$ cat config.mk
export PLATFORM = ihp-sg13g2
export DESIGN_NAME = sensefiltsync
export DESIGN_NICKNAME = d
export VERILOG_FILES = /design/src/rtl/sensefiltsync.sv
export SDC_FILE = /design/constraint.sdc
export NUM_CORES = 1
export LEC_CHECK = 0
export BUFFER_PORTS_ARGS = -buffer_cell sg13g2_buf_2
export CORE_AREA = 20 20 83 86
export DETAILED_ROUTE_END_ITERATION = 8
export DIE_AREA = 0 0 103 106
export PLACE_DENSITY = 0.67
export RECOVER_POWER = 25
export SLEW_MARGIN = 0
export SYNTH_ARGS = -nofsm -noshare
export SYNTH_HDL_FRONTEND = slang
export SYNTH_SLANG_ARGS = --single-unit
$ cat constraint.sdc
create_clock -name clk_sampler -period 1.5 [get_ports clk_sampler]
set_input_delay 0.075 -clock clk_sampler [delete_from_list [all_inputs] [get_ports clk_sampler]]
set_output_delay 0.075 -clock clk_sampler [all_outputs]
set_load 0.05 [all_outputs]
$ cat src/rtl/sensefiltsync.sv
// rtl/sensefiltsync.sv - multi-channel sense-input synchroniser with stability filter.
// Optional rise/fall pulse outputs are built only when SENSEFILTSYNC_EDGE_EN is defined.
module sensefiltsync #(
  parameter int CHANNELS    = 4,
  parameter int SYNC_STAGES = 2,
  parameter int FILT_LEN    = 4
) (
  input  logic                clk_sampler,
  input  logic                rst_sampler_sync,
  input  logic [CHANNELS-1:0] sense_in,
  output logic [CHANNELS-1:0] sensefiltsync_sampler_sense_in_r_sync,
  output logic [CHANNELS-1:0] sensefiltsync_sampler_sense_in_rise,
  output logic [CHANNELS-1:0] sensefiltsync_sampler_sense_in_fall
);

  localparam int CW = (FILT_LEN > 1) ? $clog2(FILT_LEN) : 1;
  localparam logic [CW-1:0] CNT_MAX = CW'(FILT_LEN - 1);

  if (CHANNELS < 1) begin : g_bad_channels
    $error("sensefiltsync: CHANNELS must be >= 1");
  end
  if (SYNC_STAGES < 2) begin : g_bad_sync
    $error("sensefiltsync: SYNC_STAGES must be >= 2");
  end
  if (FILT_LEN < 1) begin : g_bad_filt
    $error("sensefiltsync: FILT_LEN must be >= 1");
  end

  logic [SYNC_STAGES-1:0][CHANNELS-1:0] sync_q, sync_d;
  logic [CHANNELS-1:0][CW-1:0]          cnt_q, cnt_d;
  logic [CHANNELS-1:0]                  filt_q, filt_d;
  logic [CHANNELS-1:0]                  synced;
  logic [CHANNELS-1:0]                  upd;

  assign synced = sync_q[SYNC_STAGES-1];

  always_comb begin
    sync_d    = sync_q;
    sync_d[0] = sense_in;
    for (int k = 1; k < SYNC_STAGES; k++) begin
      sync_d[k] = sync_q[k-1];
    end
  end

  // The counter only advances while the synced value disagrees with the filtered
  // level; any agreeing cycle restarts it, so short excursions never accumulate.
  always_comb begin
    cnt_d = '0;
    upd   = '0;
    for (int i = 0; i < CHANNELS; i++) begin
      if (synced[i] != filt_q[i]) begin
        if (cnt_q[i] == CNT_MAX) begin
          upd[i] = 1'b1;
        end else begin
          cnt_d[i] = cnt_q[i] + 1'b1;
        end
      end
    end
    filt_d = filt_q ^ upd;
  end

  always_ff @(posedge clk_sampler or posedge rst_sampler_sync) begin
    if (rst_sampler_sync) begin
      sync_q <= '0;
      cnt_q  <= '0;
      filt_q <= '0;
    end else begin
      sync_q <= sync_d;
      cnt_q  <= cnt_d;
      filt_q <= filt_d;
    end
  end

  assign sensefiltsync_sampler_sense_in_r_sync = filt_q;

`ifdef SENSEFILTSYNC_EDGE_EN
  logic [CHANNELS-1:0] rise_q, rise_d, fall_q, fall_d;

  always_comb begin
    rise_d = upd & synced;
    fall_d = upd & ~synced;
  end

  always_ff @(posedge clk_sampler or posedge rst_sampler_sync) begin
    if (rst_sampler_sync) begin
      rise_q <= '0;
      fall_q <= '0;
    end else begin
      rise_q <= rise_d;
      fall_q <= fall_d;
    end
  end

  assign sensefiltsync_sampler_sense_in_rise = rise_q;
  assign sensefiltsync_sampler_sense_in_fall = fall_q;
`else
  assign sensefiltsync_sampler_sense_in_rise = '0;
  assign sensefiltsync_sampler_sense_in_fall = '0;
`endif

endmodule
$ cat ihp-sg13g2_excerpts/config.mk
# Excerpt of ihp-sg13g2/config.mk
# The design's config.mk overrides what is set with ?=.
export DONT_USE_CELLS += \
sg13g2_lgcp_1 \
sg13g2_sighold \
sg13g2_slgcp_1 \
sg13g2_dfrbp_2
export IO_PLACER_V ?= Metal2
export IO_PLACER_H ?= Metal3
export CORE_MARGIN ?= 17.5
export PLACE_DENSITY ?= 0.65
export MIN_ROUTING_LAYER    ?= Metal2
export MAX_ROUTING_LAYER    ?= Metal5
$ cat ihp-sg13g2_excerpts/tech.lef
# Excerpt of ihp-sg13g2/lef/sg13g2_tech.lef
LAYER Metal1
  TYPE ROUTING ;
  DIRECTION HORIZONTAL ;
  PITCH 0.42 ;
  WIDTH 0.16 ;
END Metal1
LAYER Metal2
  TYPE ROUTING ;
  DIRECTION VERTICAL ;
  PITCH 0.48 ;
  WIDTH 0.20 ;
END Metal2
LAYER Metal3
  TYPE ROUTING ;
  DIRECTION HORIZONTAL ;
  PITCH 0.42 ;
  WIDTH 0.20 ;
END Metal3
LAYER Metal4
  TYPE ROUTING ;
  DIRECTION VERTICAL ;
  PITCH 0.48 ;
  WIDTH 0.20 ;
END Metal4
LAYER Metal5
  TYPE ROUTING ;
  DIRECTION HORIZONTAL ;
  PITCH 0.42 ;
  WIDTH 0.20 ;
END Metal5
# Excerpt of ihp-sg13g2/lef/sg13g2_stdcell.lef
SITE CoreSite
  CLASS CORE ;
  SIZE 0.48 BY 3.78 ;
END CoreSite
$ cat ihp-sg13g2_excerpts/setRC.tcl
# Excerpt of ihp-sg13g2/setRC.tcl
# kohm/um and pF/um, for estimates until the routed wires are extracted.
set_layer_rc -layer Metal2 -resistance 2.53519E-03 -capacitance 1.69121E-04
set_layer_rc -layer Metal3 -resistance 1.54329E-03 -capacitance 1.82832E-04
set_layer_rc -layer Metal4 -resistance 6.31424E-04 -capacitance 1.66454E-04
set_layer_rc -layer Metal5 -resistance 6.84051E-04 -capacitance 8.57431E-05
set_wire_rc -signal -resistance 2.07259E-03 -capacitance 1.73072E-04
set_wire_rc -clock -resistance 2.48603E-03 -capacitance 1.44812E-04
$ cat ihp-sg13g2_excerpts/cells.lib
/* Excerpt of the cell library that the flow read, with its values unchanged. Cells: for some kinds
   of gate, the type with the most instances after synthesis (run 1). It also covers part of the
   worst setup path after layout (run 1). Some of that path's arcs have their delay table, in full.
   Other cells, attributes and tables are omitted. */
/* ihp-sg13g2/lib/sg13g2_stdcell_typ_1p20V_25C.lib */
library (sg13g2_stdcell_typ_1p20V_25C) {
  delay_model : table_lookup;
  capacitive_load_unit (1,pf);
  leakage_power_unit : "1pW";
  time_unit : "1ns";
  voltage_unit : "1V";
  nom_temperature : 25;
  nom_voltage : 1.2;
  operating_conditions (sg13g2_stdcell_typ_1p20V_25C) {
    process : 1;
    temperature : 25;
    voltage : 1.2;
  }
  lu_table_template (TIMING_DELAY_7x7ds1) {
    variable_1 : input_net_transition;
    variable_2 : total_output_net_capacitance;
  }
  cell (sg13g2_buf_1) {
    area : 7.2576;
    cell_leakage_power : 110.317;
    pin (X) {
      direction : "output";
      function : "A";
      max_capacitance : 0.3;
    }
    pin (A) {
      direction : "input";
      capacitance : 0.00226339;
      rise_capacitance : 0.00229273;
      fall_capacitance : 0.00223405;
    }
  }
  cell (sg13g2_buf_2) {
    area : 9.072;
    pin (X) {
      direction : "output";
      function : "A";
      max_capacitance : 0.6;
      timing () {
        related_pin : "A";
        timing_sense : positive_unate;
        timing_type : combinational;
        cell_rise (TIMING_DELAY_7x7ds1) {
          index_1 ("0.0186, 0.0966, 0.174, 0.3294, 0.6408, 1.263, 2.5074");
          index_2 ("0.001, 0.0468, 0.078, 0.1296, 0.216, 0.36, 0.6");
          values ( \
            "0.0560683, 0.126202, 0.169967, 0.241918, 0.362315, 0.562233, 0.895548", \
            "0.0935084, 0.164723, 0.20844, 0.280341, 0.400506, 0.601202, 0.934418", \
            "0.117733, 0.190429, 0.234213, 0.306203, 0.42641, 0.626761, 0.960431", \
            "0.152792, 0.229717, 0.272788, 0.344359, 0.46425, 0.664215, 0.997503", \
            "0.200937, 0.287749, 0.330368, 0.401223, 0.520785, 0.719891, 1.05289", \
            "0.26609, 0.368462, 0.411913, 0.48229, 0.601108, 0.800279, 1.13212", \
            "0.354724, 0.48041, 0.528316, 0.600564, 0.719995, 0.917843, 1.24889" \
          );
        }
      }
    }
    pin (A) {
      direction : "input";
      capacitance : 0.00261926;
      rise_capacitance : 0.002663;
      fall_capacitance : 0.00257552;
    }
  }
  cell (sg13g2_dfrbpq_1) {
    area : 48.9888;
    cell_leakage_power : 510.516;
    pin (Q) {
      direction : "output";
      function : "IQ";
      max_capacitance : 0.3;
      timing () {
        related_pin : "CLK";
        timing_sense : non_unate;
        timing_type : rising_edge;
        cell_rise (TIMING_DELAY_7x7ds1) {
          index_1 ("0.0186, 0.0966, 0.174, 0.3294, 0.6408, 1.263, 2.5074");
          index_2 ("0.001, 0.0234, 0.039, 0.0648, 0.108, 0.18, 0.3");
          values ( \
            "0.156312, 0.221556, 0.264872, 0.336742, 0.456284, 0.655461, 0.98727", \
            "0.193883, 0.259702, 0.303134, 0.374646, 0.494267, 0.693571, 1.02603", \
            "0.219552, 0.28525, 0.328671, 0.400172, 0.519756, 0.718981, 1.05283", \
            "0.258003, 0.323679, 0.367198, 0.438686, 0.558207, 0.75734, 1.0894", \
            "0.313349, 0.378983, 0.422406, 0.494019, 0.613563, 0.812697, 1.14462", \
            "0.389671, 0.455303, 0.498808, 0.570266, 0.689911, 0.889149, 1.22102", \
            "0.492522, 0.55849, 0.601935, 0.673454, 0.793027, 0.992345, 1.32417" \
          );
        }
      }
    }
    pin (CLK) {
      direction : "input";
      capacitance : 0.00276968;
      rise_capacitance : 0.00296935;
      fall_capacitance : 0.00253673;
    }
    pin (D) {
      direction : "input";
      capacitance : 0.00141962;
      rise_capacitance : 0.00140953;
      fall_capacitance : 0.00142972;
    }
    pin (RESET_B) {
      direction : "input";
      capacitance : 0.00508666;
      rise_capacitance : 0.00509659;
      fall_capacitance : 0.00507838;
    }
    ff (IQ,IQN) {
      clear : "RESET_B'";
      clocked_on : "CLK";
      next_state : "D";
    }
  }
  cell (sg13g2_nor2_1) {
    area : 7.2576;
    cell_leakage_power : 82.9235;
    pin (Y) {
      direction : "output";
      function : "!(A+B)";
      max_capacitance : 0.3;
    }
    pin (A) {
      direction : "input";
      capacitance : 0.00304068;
      rise_capacitance : 0.00301218;
      fall_capacitance : 0.00306918;
    }
    pin (B) {
      direction : "input";
      capacitance : 0.00291906;
      rise_capacitance : 0.00299277;
      fall_capacitance : 0.00284534;
    }
  }
  cell (sg13g2_xnor2_1) {
    area : 14.5152;
    cell_leakage_power : 194.767;
    pin (Y) {
      direction : "output";
      function : "!(A^B)";
      max_capacitance : 0.3;
    }
    pin (A) {
      direction : "input";
      capacitance : 0.00562179;
      rise_capacitance : 0.00565498;
      fall_capacitance : 0.0055886;
    }
    pin (B) {
      direction : "input";
      capacitance : 0.00508831;
      rise_capacitance : 0.00510961;
      fall_capacitance : 0.00506701;
    }
  }
}
# Yosys cells after proc, flatten, opt, wreduce, memory -nomap -nowiden
# Cells that the tools add are included.
# op_classes
addsub	4
eq_ne	8
mux	16
bitwise	1
# op_table
operator	n
$mux 2	8
$add 2x1->2 const B	4
$eq 2x2->1 const B	4
$mux 1	8
$ne 1x1->1	4
$xor 4x4->4	1
# totals
reg_bits	20
in_bits	6
out_inout_bits	12
word_cells	36

# Logic depth before layout (Yosys ltp)
# Gate-level depths: netlist (run 1).
# depth
word_depth	4
mapped_depth	2

# Worst setup path before layout (run 1)
# No wires, ideal clock.
# synth_timing
path_kind	register -> register
startpoint	reg filt_q[0] (netlist: sensefiltsync_sampler_sense_in_r_sync[0])
endpoint	reg cnt_q[1] (netlist bit)
arrival_time_ns	0.519
required_time_ns	1.378
slack_ns	0.859
path_stages_with_launch	3
cell_sequence	dfrbpq_1 xnor2_1 nor2_1
# synth_rtl
element	line	rtl
from (decl)	31	logic [CHANNELS-1:0] filt_q, filt_d;
from (signal assigned)	70	filt_q <= filt_d;
to (signal assigned)	69	cnt_q <= cnt_d;
to (decl)	30	logic [CHANNELS-1:0][CW-1:0] cnt_q, cnt_d;

# Final worst setup path (run 1)
# layout_timing
startpoint	reg filt_q[1] (netlist: sensefiltsync_sampler_sense_in_r_sync[1])
endpoint	out sensefiltsync_sampler_sense_in_r_sync[1]
# layout_rtl
element	line	rtl
to (decl)	11	output logic [CHANNELS-1:0] sensefiltsync_sampler_sense_in_r_sync,
# No word-level cell between the ends.

# The excerpt's cells in the synthesized netlist (run 1)
# synth_cell_usage
cell_type	n	area_um2
dfrbpq_1	20	979.8
xnor2_1	8	116.1
buf_1	8	58.1
nor2_1	8	58.1
other types (4)	10	128.8
all cells	54	1340.8

# Worst setup path after layout (run 1), arc by arc
# Extracted parasitics: loads include the wires, and delays are computed at the effective capacitance, not at the whole load.
# layout_launch
path_kind	register -> output
launch_clock_arrival_ns	0.1736
# layout_arcs
cell_type	arc	edge_in_out	input_wire_delay_ns	in_slew_ns	fanout	load_pF	arc_delay_ns	t_out_ns
dfrbpq_1	CLK->Q	rise->rise	0.0000	0.0516	3	0.0140	0.2103	0.3839
buf_2	A->X	rise->rise	0.0001	0.0656	1	0.0535	0.1581	0.5421
# layout_path_end
arrival_time_ns	0.5432
required_time_ns	1.4250
slack_ns	0.8818

==> results of run 1 <==
[state kept, by name (all words and copies together) (netlist names)]
| signal | count |
|---|---|
| cnt_q | 8 |
| sensefiltsync_sampler_sense_in_r_sync | 4 |
| sync_d | 4 |
| synced | 4 |
[metal layers]
metal | up-vias | wire [um]
Metal5 | - | 0
Metal4 | 0 | 0
Metal3 | 0 | 838
Metal2 | 152 | 720
Metal1 | 209 | -
[metrics by stage]
stage	power [W]	hold slack, ns	utilization	setup slack [ns]	instances
after floorplan	0.001236	0.1072	-	0.8587	61
after global placement	0.001311	0.1662	0.3808	0.7362	65
after detailed placement	0.001314	0.1663	0.3808	0.7049	65
after CTS	0.001481	0.1623	0.4101	0.8566	74
after global routing	0.001529	0.1618	0.4101	0.8210	74
final	0.001463	0.1618	0.4101	0.8818	74
[power by group through the flow]
| stage | Sequential (W) | Combinational [W] | Clock, W |
|---|---|---|---|
| finish | 0.000990 | 0.000312 | 0.000161 |
| global route | 0.000999 | 0.000345 | 0.000186 |
| CTS | 0.000991 | 0.000321 | 0.000168 |
| detailed placement | 0.00100 | 0.000312 | 0 |
| global placement | 0.00100 | 0.000310 | 0 |
| floorplan | 0.00108 | 0.000159 | 0 |
[final cells by class]
cell class	count	area (sq um)
Fill cell	233	2226
Sequential cell	20	979.8
Multi-Input combinational cell	24	290.3
Timing Repair Buffer	16	168.7
Tie cell	8	58.06
Clock buffer	5	45.36
Inverter	1	5.443
[what timing repair did]
action / 4_1_cts / 5_1_grt
hold buffers: 4 / 0
hold endpoints to repair: 4 / 0
gates resized for setup: 0 / 0
setup endpoints to repair: 0 / 0
setup buffers: 0 / 0
[Yosys cell counts]
| master | number |
|---|---|
| dfrbpq_1 | 20 |
| buf_1 | 8 |
| nor2_1 | 8 |
| xnor2_1 | 8 |
| mux2_1 | 4 |
| nand2_2 | 4 |
| inv_1 | 1 |
| tielo | 1 |
[worst max-delay path by stage]
stage / to / slack (ns) / cells past startpoint
after floorplan: cnt_q[1] / 0.86 / 2
after global placement: sensefiltsync_sampler_sense_in_r_sync[0] / 0.74 / 4
after detailed placement: cnt_q[5] / 0.70 / 4
after CTS: sensefiltsync_sampler_sense_in_r_sync[1] / 0.86 / 1
after global routing: sensefiltsync_sampler_sense_in_r_sync[1] / 0.82 / 1
final: sensefiltsync_sampler_sense_in_r_sync[1] / 0.88 / 1
[placed cells by master (no fill, tap or decap), drive strengths merged]
cell type	Yosys	layout
dfrbpq	20	20
buf	8	17
nor2	8	8
xnor2	8	8
tielo	1	8
nand2	4	4
mux2	4	4
dlygate4sd3	0	4
inv	1	1
[kinds of logic (layout without fill, tap and decap cells)]
kind of cell           count (synthesis)  after routing
multiplexers                           4              4
XOR/XNOR                               8              8
flip-flops                            20             20
other                                  1              8
buffers and inverters                  9             22
AND/OR/NAND/NOR                       12             12
==> impl_metrics.toml, run 1 <==
[outcome]
outcome = "finished clean"

[critical_path]
critPathLaunchType = "flop"
critPathRequiredTime_ns = 1.42
cp_max_fo = 3
cp.arrival_ns = 0.54
timing.critical_path.buf_inv = 1
rr_endpoint = "sensefiltsync_sampler_sense_in_r_sync[3]"
worstSetupEndpointType = "output port"
slowest_delay_ns = 0.21
crit_slowest_cell = "dfrbpq_1"
criticalPathCategory = "flop to output port"
r2r_cells = 2
r2r_setup_slack_ns = 0.97
crit_family = "flip-flops"
timing.rr.start = "cnt_q[6]"
worstPathCellList = "buf_2"
crit_path_start = "sensefiltsync_sampler_sense_in_r_sync[1]"

[placed_design]
portBuffers = 9
routabilityCongestion = 0.5105
post_dp_cell_area_sq_um = 1437
dpl.hpwl_um = 1203

[global_route]
grt_use_metal3 = 0.04378
grt_max_degree = 8
grt_use_metal4 = 0
grt_util_all_layers = 0.02341
metal2_usage = 0.05057
grt_pass1_vias = 410
grt_pass1_wl_um = 2491
grt-ovfl-total = 0
antenna_found_initial = 0
grt_most_used_layer = "Metal2"

[layout]
diodes = 0
area_growth_pct = 15.43
fin_area_sq_um = 1548
drive_gt1_frac = 0.2432
layout.nets = 82

[floorplan]
tap_cells = 0
die_area_sq_um = 10920
io_pins = 18
fp-row-count = 16
die_x_um = 103
core_area_sq_um = 3774
die_h_um = 106
initial_core_util = 0.3553

[timing]
setup_tns_ns = 0
maxSlewViolCount = 0
drv_fanout = 0
finalCriticalPeriod_ns = 0.6182
rsz0062_at_grt = "false"
tightestPinTransition_ns = 0.1803
finalHoldViolCount = 0
max_freq_mhz = 1618
setup_viol = 0
finalClockSkew_ns = 0.001093
fin_crit_sh = 0.4121
relSlewSlack = 0.9281

[power_and_ir_drop]
ir_drop_uv = 3666
seq_power_share = 0.676
power_density_nw_per_um2 = 945.2
p_int_w = 0.001117
switchingPower_w = 0.0003463
p_leak_nw = 145.7
p_clk_frac = 0.110
switching_share = 0.2367
combPwrFrac = 0.213

[clock_tree]
clock_latency_ns = 0.17
htree_num_levels = 2
clock-sinks = 20
cts_max_path_buffers = 2
numCtsBuffers = 5
cts_root_buf = "buf_2"
cts_tree = "built"
clk_pin_slew_ns = 0.05

[synthesis]
synth_area_leaders = "dfrbpq_1, xnor2_1, mux2_1, buf_1, nor2_1"
synth_simple_gate_area_frac = 0.07578
netlist_instances = 54
yosysWarningCount = 1
yosys.area.top_type = "dfrbpq_1"
yosysSeqAreaShare = 0.7307
synthXorXnorAreaFrac = 0.08660
ys_ff_latch = 20
synth_cell_type_count = 8
avgSynthCellArea_sq_um = 24.83
syn-cell-area_sq_um = 1341
synth_comb_area_leader = "XOR/XNOR gates"
yosysTopAreaCellShare = 0.7307
synth_compound_area_frac = 0
synth_mux_area_frac = 0.05413

[routing]
ant_nets = 0
drc = 0
drtIter0Drc = 11
avgViaCountPerCell = 4.878
detail_route.first_pass.iterations = 3
wl_per_cell_um = 21.05
drt_wl_total_um = 1558
via_count = 361

[flow_run]
drv_cap = 0

[hold_path]
hp-class = "input port to async pin"
No activity file was read; power rests on OpenSTA's default activity.
==> inputs of run 2 (changes only) <==
clock period = 0.8 ns   (was 1.5 ns; I/O delays follow)
==> run 2 against run 1 <==
Core utilization down 0.19 points. Die area stayed put. Via count increased by 3.3%. Flip-flop and latch count unchanged. Critical path depth is the same. Final cell count fell by 1.4%. Non-clock buffer count shrank 1. Cell area shrank 0.47%. Setup slack got worse by 0.69 ns. Combinational power rose by 88%. Global-route usage grew 0.26 points. Power up 89%.
==> impl_metrics.toml, run 2 (synthesis gave the netlist of run 1 again) <==
[outcome]
outcome = "finished clean"

[clock_tree]
cts_resized = 0
cts_root_buf = "buf_2"
clk_pin_slew_ns = 0.06
htree_num_levels = 2
numCtsBuffers = 5
clock_latency_ns = 0.18
cts_tree = "built"
clock-sinks = 20
cts_max_path_buffers = 2

[placed_design]
routabilityCongestion = 0.5109
pre_cts_slack_ns = 0.2615
dpl.hpwl_um = 1235
portBuffers = 9

[critical_path]
timing.rr.start = "cnt_q[0]"
critPathRequiredTime_ns = 0.76
cp.arrival_ns = 0.56
crit_slowest_cell = "dfrbpq_1"
critPathLaunchType = "flop"
slowest_delay_ns = 0.22
criticalPathCategory = "flop to output port"
crit_family = "flip-flops"
timing.critical_path.buf_inv = 1
r2r_setup_slack_ns = 0.27
r2r_cells = 2
worstSetupEndpointType = "output port"
worstPathCellList = "buf_2"
cp_max_fo = 3
rr_endpoint = "sensefiltsync_sampler_sense_in_r_sync[0]"

[routing]
drt_wl_total_um = 1676
drc = 0
ant_nets = 0
wl_metal3_um = 869
drtIter0Drc = 33
via_count = 373
avgViaCountPerCell = 5.110
detail_route.first_pass.iterations = 2
wl_metal2_um = 801
top_layer = "Metal4"
wl_metal4_um = 5
wl_per_cell_um = 22.96

[timing]
relSlewSlack = 0.9194
finalCriticalPeriod_ns = 0.6048
setup_tns_ns = 0
max_freq_mhz = 1653
finalHoldViolCount = 0
finalClockSkew_ns = 0.006025
maxSlewViolCount = 0
drv_fanout = 0
hold_slack_ns = 0.1680
tightestPinTransition_ns = 0.2021
setup_viol = 0
fin_ws_ns = 0.1952
rsz0062_at_grt = "false"
fin_crit_sh = 0.7560

[floorplan]
die_x_um = 103
fp-row-count = 16
initial_core_util = 0.3553
die_h_um = 106
core_area_sq_um = 3774
tap_cells = 0
die_area_sq_um = 10920
io_pins = 18

[layout]
drive_gt1_frac = 0.2466
mostFrequentLayoutCells = "dfrbpq_1, buf_2, nor2_1, xnor2_1, tielo"
fill_cells = 230
layout.nets = 81
largest_reg_flops = 8
regArea_sq_um = 979.8
regMostFlops = "cnt_q"
area_growth_pct = 14.89
diodes = 0
multiInputGateArea_sq_um = 290.3
utilization = 0.4082
final_common_cell = "dfrbpq_1"

[power_and_ir_drop]
p_leak_nw = 146.4
ir_drop_uv = 3278
power_density_nw_per_um2 = 1794

[global_route]
grt_max_degree = 9
grt_util_all_layers = 0.02601
grt-ovfl-total = 0
grt_pass1_vias = 430
antenna_found_initial = 0
grt_pass1_wl_um = 2793

[flow_run]
drv_cap = 0

[hold_path]
hp-class = "input port to async pin"
-- run 2: changes by cell type in the layout (fill, tap and decap cells not counted) --
cell	change
buf_1	-1
-- run 2: timing repair --
action | CTS | global route
endpoints found under the hold margin | 4 | 0
hold buffers | 4 | 0
setup buffers | 0 | 0
-- run 2: worst max path at each step --
stage | start | to | slack (ns) | cells after the start
final | sensefiltsync_sampler_sense_in_r_sync[1] | sensefiltsync_sampler_sense_in_r_sync[1] | 0.20 | 1
after global routing | sensefiltsync_sampler_sense_in_r_sync[1] | sensefiltsync_sampler_sense_in_r_sync[1] | 0.13 | 1
after global placement | rst_sampler_sync | cnt_q[4] | 0.27 | 3
after floorplan | sensefiltsync_sampler_sense_in_r_sync[0] | cnt_q[1] | 0.16 | 2
after detailed placement | rst_sampler_sync | sensefiltsync_sampler_sense_in_r_sync[0] | 0.26 | 3
after CTS | sensefiltsync_sampler_sense_in_r_sync[1] | sensefiltsync_sampler_sense_in_r_sync[1] | 0.17 | 1
-- run 2: final cells by class --
type	instances	share of cell area
clock buffers	5	0.02945
multi-input cells	24	0.1885
inverters	1	0.003534
flip-flops and latches	20	0.6360
tie cells	8	0.03769
repair buffers	15	0.1048
-- run 2: power by group --
group	total [W]	internal, W	switching (W)
combinational	0.000588	0.000250	0.000338
sequential	0.00186	0.00172	0.000145
clock	0.000313	0.000124	0.000189
total	0.00276	0.00209	0.000672
-- run 2: per-layer routing --
| layer | GRT usage | vias up |
|---|---|---|
| Metal1 | - | 206 |
| Metal5 | 0 | - |
| Metal2 | 0.05793 | 165 |
| Metal3 | 0.04740 | 2 |
| Metal4 | 0 | 0 |
-- run 2: metrics by stage --
stage               power (W)  instances  instance area (sq um)
detailed placement   0.002482         64                   1462
CTS                  0.002803         73                   1573
global placement     0.002470         64                   1462
finish               0.002764         73                   1540
floorplan            0.002318         61                   1392
global route         0.002899         73                   1540
==> inputs of run 3 (changes only) <==
ABC_AREA = 1   (was unset)
==> run 3 against run 2 <==
Clock skew fell by 0.0038 ns. Synthesized area rose by 0.54%. Non-clock buffer count did not move. Highest routed layer is now Metal3. Flip-flop and latch count did not move. First-iteration DRC count fell by 85%. Wire length fell by 7.5%. Global-route usage fell by 0.29 points. Synthesized cell count rose by 15%. Sequential share of layout area fell by 0.59 points. Largest power group unchanged. Clock power fell by 5%. Critical path depth did not move. Critical path type unchanged.
==> impl_metrics.toml, run 3 <==
[routing]
drc = 0
wl_metal3_um = 639
avgViaCountPerCell = 4.420
via_count = 358
drt_wl_total_um = 1551
drtIter0Drc = 5
wl_metal2_um = 912
wl_per_cell_um = 19.15
detail_route.first_pass.iterations = 2
ant_nets = 0
wl_metal4_um = 0

[global_route]
grt_use_metal4 = 0
grt_max_degree = 9
grt-ovfl-total = 0
grt_use_metal3 = 0.03752
grt_most_used_layer = "Metal2"
grt_util_all_layers = 0.02312
grt_pass1_wl_um = 2584
antenna_found_initial = 0
metal2_usage = 0.05793
grt_pass1_vias = 402

[critical_path]
critPathLaunchType = "flop"
cp.arrival_ns = 0.54
worstSetupEndpointType = "output port"
worstPathCellList = "buf_2"
slowest_delay_ns = 0.21
timing.critical_path.buf_inv = 1
critPathRequiredTime_ns = 0.76
cp_max_fo = 3
crit_slowest_cell = "dfrbpq_1"
crit_family = "flip-flops"
criticalPathCategory = "flop to output port"

[timing]
relSlewSlack = 0.9216
tightestPinTransition_ns = 0.1966
finalHoldViolCount = 0
fin_crit_sh = 0.7225
setup_viol = 0
max_freq_mhz = 1730
drv_fanout = 0
setup_tns_ns = 0
finalCriticalPeriod_ns = 0.5780
maxSlewViolCount = 0
hold_slack_ns = 0.1740
finalClockSkew_ns = 0.002232
fin_ws_ns = 0.2220
rsz0062_at_grt = "false"

[clock_tree]
cts_max_path_buffers = 2
numCtsBuffers = 5
post-cts-setup-buffer-count = 0
cts_resized = 0
clk_pin_slew_ns = 0.05
clock-sinks = 20
cts_tree = "built"
clock_latency_ns = 0.17
hold_buffers = 4
htree_num_levels = 2
cts_root_buf = "buf_2"

[flow_run]
drv_cap = 0

[layout]
mostFrequentLayoutCells = "dfrbpq_1, buf_2, nand2_1"
regMostFlops = "cnt_q"
layout.nets = 89
fin_area_sq_um = 1555
largest_reg_flops = 8
area_growth_pct = 15.34
diodes = 0
final_common_cell = "dfrbpq_1"
drive_gt1_frac = 0.1852

[placed_design]
portBuffers = 9
pre_cts_slack_ns = 0.2620
routabilityCongestion = 0.4971
dpl.hpwl_um = 1244
post_dp_cell_area_sq_um = 1452

[synthesis]
synth_mux_area_frac = 0
netlist_instances = 62
yosysTopAreaCellShare = 0.7268
syn-cell-area_sq_um = 1348
synth_simple_gate_area_frac = 0.1346
avgSynthCellArea_sq_um = 21.74
synth_compound_area_frac = 0
synth_comb_area_leader = "simple AND/OR/NAND/NOR gates"
synthXorXnorAreaFrac = 0.08614
ys_ff_latch = 20
synth_ff_type = "dfrbpq_1"
yosysSeqAreaShare = 0.7268
yosys.area.top_type = "dfrbpq_1"
synth_area_leaders = "dfrbpq_1, xnor2_1, nand2_1, buf_1, nor2_1"
yosysWarningCount = 1
synth_common_cells = "dfrbpq_1, nand2_1, buf_1, nor2_1, xnor2_1"
yosysMostFrequentCell = "dfrbpq_1"
synth_cell_type_count = 8

[floorplan]
die_x_um = 103
initial_core_util = 0.3572
fp-row-count = 16
core_area_sq_um = 3774
die_area_sq_um = 10920
die_h_um = 106
io_pins = 18
tap_cells = 0

[power_and_ir_drop]
finalPower_w = 0.002650
p_leak_nw = 146.8
power_density_nw_per_um2 = 1704
ir_drop_uv = 5024

[hold_path]
hp-class = "input port to async pin"

[outcome]
outcome = "finished clean"
[run 3: layout make-up]
cell class,count,area [sq um]
clock buffer,5,45.36
inverter,1,5.443
tie,8,58.06
multi-input combinational,32,297.6
fill,227,2219
timing repair buffer,15,168.7
sequential,20,979.8
[run 3: worst paths after layout]
kind	start	end	slack, ns	cells after the start
max	sensefiltsync_sampler_sense_in_r_sync[1]	sensefiltsync_sampler_sense_in_r_sync[1]	0.22	1
min	rst_sampler_sync	sync_d[6]	0.17	2
max reg2reg	sensefiltsync_sampler_sense_in_r_sync[0]	cnt_q[1]	0.29	2
min reg2reg	sync_d[5]	synced[1]	0.20	0
max in group asynchronous	rst_sampler_sync	synced[0]	0.36	3
min in group clk_sampler	sync_d[5]	synced[1]	0.20	0
[run 3: per-layer routing]
| layer | vias to the layer above | share of wire |
|---|---|---|
| Metal3 | 0 | 0.41 |
| Metal4 | 0 | 0 |
| Metal5 | - | 0 |
| Metal1 | 232 | - |
| Metal2 | 126 | 0.59 |
[run 3: report_power, final]
part | switching [W] | internal (W)
Combinational | 0.000313 | 0.000200
Clock | 0.000174 | 0.000124
Sequential | 0.000137 | 0.00170
[run 3: through the flow]
step | instances | util
after global routing | 81 | 0.4120
after CTS | 81 | 0.4139
after global placement | 72 | 0.3846
after floorplan | 69 | -
final | 81 | 0.4120
after detailed placement | 72 | 0.3846
[run 3: kinds of logic after synthesis]
family | after synthesis
other cells | 1
flops | 20
simple gates | 24
xor+xnor | 8
buf+inv | 9
